[config.mk]
export PLATFORM = asap7
export DESIGN_NAME = toggle_hs_rx
export DESIGN_NICKNAME = d
export VERILOG_FILES = /design/src/rtl/toggle_hs_rx.sv
export SDC_FILE = /design/constraint.sdc
export NUM_CORES = 1
export LEC_CHECK = 0
export ABC_AREA = 1
export ABC_CLOCK_PERIOD_IN_PS = 230
export BUFFER_PORTS_ARGS = -buffer_cell BUFx2_ASAP7_75t_R
export CAP_MARGIN = 10
export CORE_ASPECT_RATIO = 2
export CORE_MARGIN = 1
export CORE_UTILIZATION = 45
export CORNER = TC
export CTS_BUF_LIST = BUFx8_ASAP7_75t_R
export DETAILED_ROUTE_END_ITERATION = 10
export PLACE_DENSITY_LB_ADDON = 0.08
export SLEW_MARGIN = 20
export SYNTH_ARGS = -nofsm -noshare
export SYNTH_HDL_FRONTEND = slang
export SYNTH_SLANG_ARGS = --single-unit
[constraint.sdc]
# times in ps, capacitances in fF
create_clock -name clk -period 230 [get_ports clk]
set_input_delay 23 -clock clk [delete_from_list [all_inputs] [get_ports clk]]
set_output_delay 23 -clock clk [all_outputs]
set_load 3 [all_outputs]
[src/rtl/toggle_hs_rx.sv]
// rtl/toggle_hs_rx.sv - two-phase toggle request receiver feeding a show-ahead ready/valid FIFO
module toggle_hs_rx #(
    parameter int DW          = 8,
    parameter int DEPTH       = 4,
    parameter int SYNC_STAGES = 2,
    localparam int AW         = $clog2(DEPTH),
    localparam int CW         = $clog2(DEPTH) + 1
) (
    input  logic          clk,
    input  logic          rst,
    input  logic          req_t,
    input  logic [DW-1:0] data_in,
    output logic          ack_t,
    output logic [DW-1:0] dout,
    output logic          dout_valid,
    input  logic          dout_ready,
    output logic [CW-1:0] count,
    output logic          full
);

    typedef enum logic {
        S_IDLE = 1'b0,
        S_WAIT = 1'b1
    } state_t;

    state_t                 state_q, state_d;
    logic [SYNC_STAGES-1:0] sync_q, sync_d;
    logic                   req_seen_q, req_seen_d;
    logic                   ack_q, ack_d;
    logic [AW-1:0]          wptr_q, wptr_d;
    logic [AW-1:0]          rptr_q, rptr_d;
    logic [CW-1:0]          count_q, count_d;
    logic                   full_q, full_d;
    logic                   valid_q, valid_d;
    logic [DW-1:0]          mem_q [DEPTH];

    logic req_s;
    logic pend;
    logic pop;
    logic space;
    logic push;

    assign req_s = sync_q[SYNC_STAGES-1];
    assign pend  = (req_s != req_seen_q);
    assign pop   = valid_q && dout_ready;
    // A pop at the same edge frees the slot the push needs, so a full FIFO still accepts.
    assign space = !full_q || pop;

    always_ff @(posedge clk or negedge rst) begin
        if (!rst) begin
            state_q <= S_IDLE;
        end else begin
            state_q <= state_d;
        end
    end

    always_comb begin
        state_d = state_q;
        case (state_q)
            S_IDLE:  if (pend && !space) state_d = S_WAIT;
            S_WAIT:  if (push)           state_d = S_IDLE;
            default:                     state_d = S_IDLE;
        endcase
    end

    always_comb begin
        push = 1'b0;
        case (state_q)
            S_IDLE:  push = pend && space;
            S_WAIT:  push = pend && space;
            default: push = 1'b0;
        endcase
    end

    always_comb begin
        sync_d     = {sync_q[SYNC_STAGES-2:0], req_t};
        req_seen_d = push ? req_s : req_seen_q;
        ack_d      = push ? ~ack_q : ack_q;
        wptr_d     = push ? wptr_q + AW'(1) : wptr_q;
        rptr_d     = pop ? rptr_q + AW'(1) : rptr_q;
        count_d    = count_q;
        if (push && !pop) begin
            count_d = count_q + CW'(1);
        end else if (pop && !push) begin
            count_d = count_q - CW'(1);
        end
        full_d  = (count_d == CW'(DEPTH));
        valid_d = (count_d != '0);
    end

    always_ff @(posedge clk or negedge rst) begin
        if (!rst) begin
            sync_q     <= '0;
            req_seen_q <= 1'b0;
            ack_q      <= 1'b0;
            wptr_q     <= '0;
            rptr_q     <= '0;
            count_q    <= '0;
            full_q     <= 1'b0;
            valid_q    <= 1'b0;
        end else begin
            sync_q     <= sync_d;
            req_seen_q <= req_seen_d;
            ack_q      <= ack_d;
            wptr_q     <= wptr_d;
            rptr_q     <= rptr_d;
            count_q    <= count_d;
            full_q     <= full_d;
            valid_q    <= valid_d;
        end
    end

    // Storage needs no reset: the empty flag masks stale entries on dout.
    always_ff @(posedge clk) begin
        if (push) begin
            mem_q[wptr_q] <= data_in;
        end
    end

    assign ack_t      = ack_q;
    assign dout       = valid_q ? mem_q[rptr_q] : '0;
    assign dout_valid = valid_q;
    assign count      = count_q;
    assign full       = full_q;

endmodule

==> metrics.md, run 1 <==
| Metric | Value |
|---|---|
| Clock sink count | 45 |
| Count of unique library cells instantiated by Yosys | 23 |
| FMAX | 3787 MHz |
| Async SR Flop Fraction | 0.2889 |
| CORE AREA | 68.34 µm² |
| Clock Path Buffers | 2 |
| Yosys reg bits | 45 |
| Area of the mapped netlist | 31.73 µm² |
| Root Buffer | BUFx8 |
| Worst Setup Path Type | reg -> out |
| # fillers | 379 |
| Die area | 110.1 µm² |
| DRT iter0 DRCs | 37 |
| DR DRC count | 0 |
| Slew Viols, Final | 0 |
| Hold Vio Cnt, Final | 0 |
| Synth area leader | DFFHQNx1 |
| Ys flop type | DFFHQNx1 |
| CP max FO | 5 |
| ANT nets after route | 0 |
| Avg WL per Cell | 1.582 µm |
| Vias post-DR | 2,140 |
| Unrepaired setup endpoints after global routing | true |
| Final Setup Violations | 44 |
| Vias in the first global route | 2,181 |
| Routed wl M3 | 366 µm |
| Die width | 7.937 µm |
| Worst Tran Pin Value | 65.58 ps |
| Static leakage | 34.55 nW |
| Max-Cap Viols | 0 |
| TritonCTS clock tree | done |
| Proportion of layout cells with a drive suffix above 1 | 0.4379 |
| Max_slew headroom | 0.7951 |
| Status | finished, violations left |
| Crit end category | primary output |
| CTS Buf Count | 5 |
| YS warnings | 1 |
| Pin count of the biggest net entering global routing | 15 |
| Top cells by count, synth | AO21x1 (55), NOR2x1 (33), DFFHQNx1 (32), AOI21x1 (14), INVx1 (14) |
| Fin util | 0.6322 |
| Req. time, crit path | 207 ps |
| Initial Util | 0.4643 |
| Final net count | 317 |
| Clk_skew | 2.532 ps |
| DR pass1 iterations | 2 |
| Worst EP arrival | 241 ps |
| Area contributors post-synth | DFFHQNx1 (29%), DFFASRHQNx1 (16%), AO21x1 (15%), NOR2x1 (9.1%), AOI21x1 (5.1%) |
| Die extent in y | 13.87 µm |
| Worst VDD drop | 24.80 mV |
| Worst-path clk slew | 16 ps |
| Vias per inst | 5.459 |
| Syn avg cell area | 0.1449 µm² |
| Antenna diodes | 0 |
| H-tree depth | 2 |
| Share of the synthesized area in the top cell type | 0.2941 |
| GR Overflow Total | 0 |
| First-pass GRT wire length | 978 µm |
| Insertion delay to the later sink of the worst-skew pair | 48 ps |
| Failing checks | negative setup slack |
| DP Area | 37.75 µm² |
| Startpoint types | flip-flop |
| Placer congestion estimate | 0.5425 |
| Hpwl dp | 427.2 µm |
| Sequential element share of the synthesized area | 0.4494 |
| HP Class | in -> async |
| Drt total wl | 620 µm |
| Design Area, Final | 43.20 µm² |
| PD cells | 37,290 mW/mm² |
| Top-count cell post-synth | AO21x1 |
| GRT Total Usage | 0.07259 |
| Synth-to-layout area growth | 36.17% |
| M2 WL | 200 µm |
| Row count | 43 |
| Num ports | 26 |
| Setup slack after layout | -34.04 ps |
| M4 wire length | 33 µm |
| Final period utilization | 1.148 |
| Post-Syn Instances | 219 |
| Port-buffer cells | 25 |
| Min Clock Period, post-route | 264.0 ps |
## metrics by stage
stage          setup WS, ps  power (mW)  hold WS [ps]  cells  setup TNS, ps
2_1_floorplan        -33.51       1.159         1.837    231         -775.2
3_3_place_gp         -21.73       1.309         28.40    358         -496.8
3_5_place_dp         -24.11       1.312         28.47    358         -541.3
4_1_cts              -35.26       1.567         7.117    387         -880.2
5_1_grt              -40.27       1.664         7.311    392          -1201
6_report             -34.04       1.611         6.907    392         -890.7
## what timing repair did
item	4_1_cts	5_1_grt
resized for setup	28	20
hold buffers	12	0
hold endpoints to repair	35	0
endpoints found under the setup margin	44	48
cloned	2	2
pin swaps	19	18
setup buffers	7	4
## area by class of cell
type                            count  area, µm²  share of cell area
Clock inverter                      2    0.08748            0.002025
Inverter                           16     0.8894             0.02059
Tie cell                           13     0.5686             0.01316
Sequential cell                    45      14.26              0.3301
Timing Repair Buffer               75      7.275              0.1684
Multi-Input combinational cell    149      16.56              0.3834
Clock buffer                        6      1.050             0.02430
Tap cell                           86      2.508             0.05805
## path summary, 6_finish.rpt
check | startpoint | to | slack [ps] | cells past startpoint
hold / removal | rst | count[2]$_DFF_PN0_ | 7 | 3
max in group asynchronous | rst | wptr_q[0]$_DFFE_PN0P_ | 206 | 3
hold reg to reg | sync_q[0]$_DFF_PN0_ | sync_q[1]$_DFF_PN0_ | 48 | 1
min in group clk | req_t | sync_q[0]$_DFF_PN0_ | 8 | 3
setup / recovery | rptr_q[1]$_DFFE_PN0P_ | dout[6] | -34 | 6
setup reg to reg | dout_valid$_DFF_PN0_ | mem_q[2][1]$_DFFE_PP_ | -22 | 9
## cell families after synthesis
group	after synthesis	share of synthesized area
simple gates	55	0.1774
flops	45	0.4494
compound gates	83	0.2505
other cells	1	0.001379
buf+inv	26	0.07583
xor+xnor	9	0.04550
## cell usage in the layout, fill, tap and decap left out, drive strengths merged, types with 5 or more instances in the layout
| master | n |
|---|---|
| TIEHI | 13 |
| NOR2 | 41 |
| DFFASRHQN | 13 |
| NAND2 | 7 |
| AO21 | 64 |
| INV | 18 |
| AOI21 | 14 |
| BUF | 81 |
| DFFHQN | 32 |
| XOR2 | 8 |
| OAI21 | 5 |
## critical path: stages, from the launching register on
cell and delay [ps]:
DFFASRHQNx1 64, BUFx6f 25, BUFx6f 19, AO21x1 21, AO21x1 24, AOI21x1 14
BUFx3 23
## registers in the layout, indices dropped and copies added, names as in the netlist, 2 cells and up
| signal | count |
|---|---|
| rptr_q | 2 |
| mem_q | 32 |
| count | 3 |
| sync_q | 2 |
| wptr_q | 2 |
## power breakdown
part | switching [mW] | internal (mW) | total [mW] | leakage, nW
registers | 0.0899 | 0.428 | 0.518 | 9.71
clock network | 0.0748 | 0.0903 | 0.165 | 1.48
logic | 0.443 | 0.484 | 0.928 | 23.4
total | 0.608 | 1.00 | 1.61 | 34.5
## routing by layer
metal | global-route usage | vias up | share of wire
M1 | - | 877 | -
M2 | 0.1257 | 1174 | 0.32
M3 | 0.1720 | 70 | 0.59
M4 | 0.02161 | 19 | 0.053
M5 | 0.02761 | 0 | 0.031
M6 | 0 | 0 | 0
M7 | 0 | - | 0
Power figures use the tool's default switching activity.
==> run 2: changes to the inputs <==
- ABC_CLOCK_PERIOD_IN_PS: 230 -> 250
- BUFFER_PORTS_ARGS: -buffer_cell BUFx2_ASAP7_75t_R -> -buffer_cell BUFx3_ASAP7_75t_R
- SKIP_LAST_GASP: not set -> 1
- clock period: 230 -> 250 ps (I/O delays scaled with it)
==> run 2 against run 1 <==
Compared with the run above: the flow still finishes with violations (negative setup slack); clock skew is 0.26 ps higher; routed wire length is 7.4% lower; combinational power is 17% lower; first-iteration DRC count stayed put; flip-flop and latch count stayed put; hold slack better by 0.45 ps; critical path type unchanged; final area is 6.1% lower; largest power group unchanged; critical endpoint is now dout[2]; sequential power is 8.1% lower.
==> metrics.md, run 2 (synthesis gave the netlist of run 1 again) <==
| Metric | Value |
|---|---|
| Status | finished, violations left |
| Failing checks | negative setup slack |
| Worst Setup Path Type | reg -> out |
| ANT nets after route | 0 (unchanged) |
| Clock Path Buffers | 2 (unchanged) |
| CP most frequent cell | AO21x1 |
| Worst-path clk slew | 16 ps (about the same) |
| FMAX | 3791 MHz |
| Slew Viols, Final | 0 (unchanged) |
| CORE AREA | 68.34 µm² (unchanged) |
| Hold Vio Cnt, Final | 0 (unchanged) |
| Internal | 862.3 µW (-14%) |
| TritonCTS clock tree | done |
| GR Overflow Total | 0 (unchanged) |
| HP Class | in -> async |
| Row count | 43 (unchanged) |
| DR pass1 iterations | 2 (unchanged) |
| Vias per inst | 5.181 (-5.1%) |
| R2R setup slack | -4 ps (+18 ps) |
| First-pass GRT wire length | 946 µm (-3.3%) |
| WHS | 7.356 ps (+0.4492 ps) |
| Reg2reg end | mem_q[1][3]$_DFFE_PP_ |
| Reg-to-reg startpoint | dout_valid$_DFF_PN0_ |
| Part of the power in registers | 0.345 (+0.023) |
| Multi-input logic area | 15.56 µm² (-6.1%) |
| PD cells | 34,040 mW/mm² (-8.7%) |
| Max reg flops | 32 (unchanged) |
| Pre-CTS setup slack | -6.654 ps (+17.46 ps) |
| Vias in the first global route | 2,016 (-7.6%) |
| Most frequent cells in the layout | AO21x1 (55), BUFx3 (45), DFFHQNx1 (32), NOR2x1 (31), INVx1 (15) |
| CP max stage cell | DFFASRHQNx1 |
| Unrepaired setup endpoints after global routing | true |
| DRT iter0 DRCs | 37 (unchanged) |
| CP max FO | 12 (+7) |
| Worst path top cell family by delay | flip-flops |
| Final period utilization | 1.055 |
| CP Buf/Inv Count | 3 (unchanged) |
| Vias post-DR | 1,974 (-7.8%) |
| Min Clock Period, post-route | 263.8 ps |
| Antenna diodes | 0 (unchanged) |
| Delay of the slowest cell on the worst path | 67 ps (+3 ps) |
| Final Setup Violations | 24 (-45%) |
| Worst VDD drop | 21.78 mV (-12%) |
| Final net count | 306 (-3.5%) |
| Die area | 110.1 µm² (unchanged) |
| GRT Total Usage | 0.07082 (-0.001774) |
| # fillers | 372 (-1.8%) |
| Num ports | 26 (unchanged) |
| Worst-case reg-to-reg path depth | 7 (-2) |
| Fin util | 0.5933 (-0.03883) |
| Insertion delay to the later sink of the worst-skew pair | 49 ps (about the same) |
| Register Area | 14.26 µm² (unchanged) |
| Clk_skew | 2.789 ps (+0.2572 ps) |
| DR DRC count | 0 (unchanged) |
| Most common cell after layout, fill and taps aside | AO21x1 |
| Port-buffer cells | 25 (unchanged) |
| Die width | 7.937 µm (unchanged) |
| Die extent in y | 13.87 µm (unchanged) |
| Max_slew headroom | 0.7951 (about the same) |
| Static leakage | 30.90 nW (-11%) |
| Pin count of the biggest net entering global routing | 17 (+2) |
| Req. time, crit path | 225 ps (+18 ps) |
| Startpoint types | flip-flop |
| CTS Buf Count | 5 (unchanged) |
| Clock sink count | 45 (unchanged) |
| Max-Cap Viols | 0 (unchanged) |
| Crit end category | primary output |
| Placer congestion estimate | 0.5294 (-2.4%) |
| Hpwl dp | 409.5 µm (-4.1%) |
| Worst EP arrival | 239 ps (-2 ps) |
| CP cell instances | INVx2, BUFx6f, AO21x1, AO21x1, AOI21x1, BUFx3 |
| Switching Share | 0.3753 (-0.002216) |
| Power share of the combinational group | 0.555 (-0.021) |
| Most flops, register | mem_q |
| Drt total wl | 574 µm (-7.4%) |
| Worst Tran Pin Value | 65.57 ps (-0.01166 ps) |
| Sw Pwr | 518.1 µW (-15%) |
| Synth-to-layout area growth | 27.80% |
| Clock group share of total power | 0.100 (-0.003) |
| Setup slack after layout | -13.77 ps (+20.27 ps) |
| H-tree depth | 2 (unchanged) |
| Initial Util | 0.4643 (unchanged) |
| Proportion of layout cells with a drive suffix above 1 | 0.3661 (-0.07181) |
| Root Buffer | BUFx8 |
| Avg WL per Cell | 1.507 µm (-4.7%) |
-- run 2: changes by cell type in the layout (fill, tap and decap cells not counted), moves of 2 or more --
| cell | previous run | this run |
|---|---|---|
| NOR2x2 | 21 | 10 |
| AND3x1 | 0 | 2 |
| BUFx2 | 29 | 12 |
| BUFx6f | 8 | 6 |
| BUFx12f | 3 | 0 |
| NOR2x1 | 20 | 31 |
| BUFx3 | 30 | 45 |
| BUFx4f | 5 | 1 |
| AND3x4 | 2 | 0 |
-- run 2: routing by layer --
layer	track usage	routed length, µm	up-vias
M4	0.01965	28	20
M7	0	0	-
M1	-	-	856
M5	0.02500	18	0
M6	0	0	0
M2	0.1298	194	1041
M3	0.1648	333	57
-- run 2: per-stage QoR --
stage | setup TNS (ps) | std cells | cell area (µm²) | power (mW)
global placement | -40.72 | 353 | 37.60 | 1.213
detailed placement | -89.21 | 353 | 37.60 | 1.215
floorplan | -91.70 | 231 | 32.46 | 1.066
finish | -132.7 | 381 | 40.55 | 1.380
global route | -353.3 | 381 | 40.55 | 1.435
CTS | -118.1 | 380 | 40.24 | 1.387
-- run 2: how the worst max path moves through the flow --
| stage | slack, ps | to | cells past startpoint | start |
|---|---|---|---|---|
| finish | -14 | dout[2] | 6 | rptr_q[1]$_DFFE_PN0P_ |
| global route | -23 | dout[2] | 6 | rptr_q[1]$_DFFE_PN0P_ |
| global placement | -5 | mem_q[1][5]$_DFFE_PP_ | 7 | dout_valid$_DFF_PN0_ |
| CTS | -13 | dout[1] | 6 | rptr_q[1]$_DFFE_PN0P_ |
| detailed placement | -7 | mem_q[1][3]$_DFFE_PP_ | 7 | dout_valid$_DFF_PN0_ |
| floorplan | -14 | mem_q[3][0]$_DFFE_PP_ | 9 | dout_valid$_DFF_PN0_ |
-- run 2: timing repair --
action | CTS | global route
endpoints found under the setup margin | 24 | 30
setup buffers | 5 | 1
hold endpoints to repair | 37 | 0
resized for setup | 5 | 3
hold buffers | 12 | 0
pin swaps | 6 | 12
gates cloned | 2 | 0
-- run 2: final cells by class --
type | instances | share of cell area
flip-flops and latches | 45 | 0.3517
repair buffers | 64 | 0.1431
clock buffers | 5 | 0.02157
inverters | 16 | 0.02086
clock inverters | 3 | 0.003236
well taps | 86 | 0.06185
tie cells | 13 | 0.01402
multi-input cells | 149 | 0.3837
-- run 2: power groups by stage --
stage / clock network, mW / registers (mW) / logic, mW
5_1_grt: 0.146 / 0.483 / 0.806
3_3_place_gp: 0 / 0.480 / 0.733
2_1_floorplan: 0 / 0.472 / 0.593
4_1_cts: 0.141 / 0.476 / 0.770
6_report: 0.138 / 0.476 / 0.766
3_5_place_dp: 0 / 0.479 / 0.736
-- run 2: worst reg2reg max path: cells and delay by family, from the launching register on --
kind / cells / stage delay (ps)
buffers and inverters: 1 / 14
flip-flops: 1 / 83
AND/OR/NAND/NOR: 4 / 109
AO/OA/AOI/OAI: 2 / 37
==> run 3: changes to the inputs <==
- CORE_UTILIZATION: 45 -> 33
- SETUP_SLACK_MARGIN: not set -> 50.0
- SLEW_MARGIN: 20 -> 25
==> run 3 against run 2 <==
Compared with the run above: the run still ends with negative setup slack unresolved; final cell count grew 6.8%; sequential power is essentially flat; routed wire length grew 17%; clock power grew 8%; hold slack gained 0.35 ps; maximum frequency shrank 0.87%; worst setup slack lost 2.3 ps; die area grew 29%; utilization shrank 12 points; sequential share of layout area shrank 3.3 points; global-route usage shrank 0.86 points; final area grew 10%; largest power group unchanged; highest routed layer unchanged.
==> metrics.md, run 3 (synthesis gave the netlist of run 1 again) <==
| Metric | Value |
|---|---|
| Req. time, crit path | 225 ps (about the same) |
| Hold Vio Cnt, Final | 0 (unchanged) |
| Die area | 141.7 µm² (+29%) |
| Num ports | 26 (unchanged) |
| Slew Viols, Final | 0 (unchanged) |
| Worst-case reg-to-reg path depth | 7 (unchanged) |
| Failing checks | negative setup slack |
| Clock sink count | 45 (unchanged) |
| Initial Util | 0.3360 (-0.1283) |
| Drt total wl | 674 µm (+17%) |
| Max_slew headroom | 0.8037 (+0.008575) |
| Vias post-DR | 2,194 (+11%) |
| GRT Total Usage | 0.06225 (-0.008571) |
| Most common cell after layout, fill and taps aside | AO21x1 |
| Worst VDD drop | 4.938 mV (-77%) |
| H-tree depth | 2 (unchanged) |
| Row count | 51 (+19%) |
| Synth-to-layout area growth | 40.86% |
| Most frequent cells in the layout | AO21x1 (55), BUFx3 (45), DFFHQNx1 (32), NOR2x2 (23), NOR2x1 (18) |
| Crit end category | primary output |
| Max-Cap Viols | 0 (unchanged) |
| CTS Buf Count | 5 (unchanged) |
| TritonCTS clock tree | done |
| Die width | 8.933 µm (+13%) |
| GR Overflow Total | 0 (unchanged) |
| Root Buffer | BUFx8 |
| Status | finished, violations left |
| Proportion of layout cells with a drive suffix above 1 | 0.4557 (+0.08964) |
| WHS | 7.708 ps (+0.3521 ps) |
| Worst path top cell family by delay | buffers and inverters |
| Insertion delay to the later sink of the worst-skew pair | 49 ps (about the same) |
| CORE AREA | 94.43 µm² (+38%) |
| Clk_skew | 2.530 ps (-0.2597 ps) |
| Worst Setup Path Type | reg -> out |
| Hpwl dp | 418.6 µm (+2.2%) |
| Port-buffer cells | 25 (unchanged) |
| PD cells | 34,000 mW/mm² (-0.12%) |
| Worst Tran Pin Value | 62.82 ps (-2.744 ps) |
| CP max stage cell | DFFASRHQNx1 |
| Vias per inst | 5.391 (+4.0%) |
| Final net count | 317 (+3.6%) |
| HP Class | in -> async |
| Avg WL per Cell | 1.656 µm (+9.9%) |
| Max reg flops | 32 (unchanged) |
| # fillers | 513 (+38%) |
| CP cell instances | BUFx6f, BUFx6f, AO21x1, AO21x1, AOI21x1, BUFx3 |
| Clock Path Buffers | 2 (unchanged) |
| Startpoint types | flip-flop |
| Static leakage | 36.16 nW (+17%) |
| Setup slack after layout | -16.08 ps (-2.304 ps) |
| Crit. path cell count | 6 (unchanged) |
| DR DRC count | 0 (unchanged) |
| Design Area, Final | 44.69 µm² (+10%) |
| ANT nets after route | 0 (unchanged) |
| Multi-input logic area | 16.68 µm² (+7.2%) |
| CP max FO | 7 (-5) |
| Final Setup Violations | 12 (-50%) |
| Register Area | 14.26 µm² (unchanged) |
| Die extent in y | 15.87 µm (+14%) |
| First-pass GRT wire length | 1057 µm (+12%) |
| Final std cells w/o fill | 407 (+6.8%) |
| FMAX | 3758 MHz (-0.87%) |
| DP Area | 37.53 µm² (-0.19%) |
| Antenna diodes | 0 (unchanged) |
| Placer congestion estimate | 0.5086 (-3.9%) |
| Most flops, register | mem_q |
| Delay of the slowest cell on the worst path | 61 ps (-6 ps) |
| DRT iter0 DRCs | 30 (-19%) |
| Pre-CTS setup slack | -8.288 ps (-1.634 ps) |
| Min Clock Period, post-route | 266.1 ps (+2.304 ps) |
| Unrepaired setup endpoints after global routing | true |
| Pin count of the biggest net entering global routing | 15 (-2) |
| Final period utilization | 1.064 (+0.009218) |
| Placed Instances | 362 (+2.5%) |
| DR pass1 iterations | 2 (unchanged) |
| Fin util | 0.4732 (-0.1201) |
| Vias in the first global route | 2,156 (+6.9%) |
| CP Buf/Inv Count | 3 (unchanged) |
| Worst EP arrival | 241 ps (+2 ps) |
| Worst-path clk slew | 17 ps (about the same) |
==> run 3: report_power, final <==
group,internal [mW],switching [mW]
Combinational,0.475,0.420
Clock,0.0730,0.0758
Sequential,0.393,0.0821
Total,0.941,0.578
==> run 3: through the flow <==
step / TNS, ps / power (mW)
2_1_floorplan: -88.57 / 1.071
4_1_cts: -105.9 / 1.501
5_1_grt: -346.7 / 1.574
3_5_place_dp: -92.72 / 1.207
3_3_place_gp: -22.04 / 1.205
6_report: -115.1 / 1.520
==> run 3: repair_timing <==
action / CTS / global route
hold endpoints to repair: 37 / 0
hold buffers: 12 / 0
setup buffers: 16 / 5
cloned: 5 / 0
setup endpoints to repair: 50 / 49
gates resized for setup: 37 / 11
pin swaps: 15 / 18
==> run 3: area by class of cell <==
| class | count | share of cell area |
|---|---|---|
| multi-input combinational | 149 | 0.3732 |
| clock buffer | 5 | 0.01958 |
| tap | 102 | 0.06656 |
| timing repair buffer | 74 | 0.1788 |
| clock inverter | 2 | 0.008809 |
| sequential | 45 | 0.3191 |
| tie | 13 | 0.01272 |
| timing repair inverter | 1 | 0.001305 |
| inverter | 16 | 0.01990 |
==> run 3: metal layers <==
layer | wire [µm] | up-vias | GRT usage
M2 | 262 | 1213 | 0.1303
M3 | 351 | 81 | 0.1354
M4 | 35 | 23 | 0.01066
M5 | 25 | 0 | 0.02494
M6 | 0 | 0 | 0
M7 | 0 | - | 0
M1 | - | 877 | -
==> run 3: worst reg2reg max path, stage delays in order (launching register included) <==
cell	delay, ps
DFFASRHQNx1	69
XNOR2x2	47
NOR2x2	17
BUFx3	21
AND3x4	32
BUFx12f	24
NOR2x2	16
AO21x2	26
==> run 3: worst paths after layout <==
path | start | end | slack (ps)
worst max-delay path | rptr_q[1]$_DFFE_PN0P_ | dout[0] | -16
worst min-delay path | rst | count[1]$_DFF_PN0_ | 8
worst max register to register | sync_q[1]$_DFF_PN0_ | mem_q[2][7]$_DFFE_PP_ | -5
worst min register to register | sync_q[0]$_DFF_PN0_ | sync_q[1]$_DFF_PN0_ | 47
max in group asynchronous | rst | rptr_q[1]$_DFFE_PN0P_ | 223
min in group clk | req_t | sync_q[0]$_DFF_PN0_ | 10
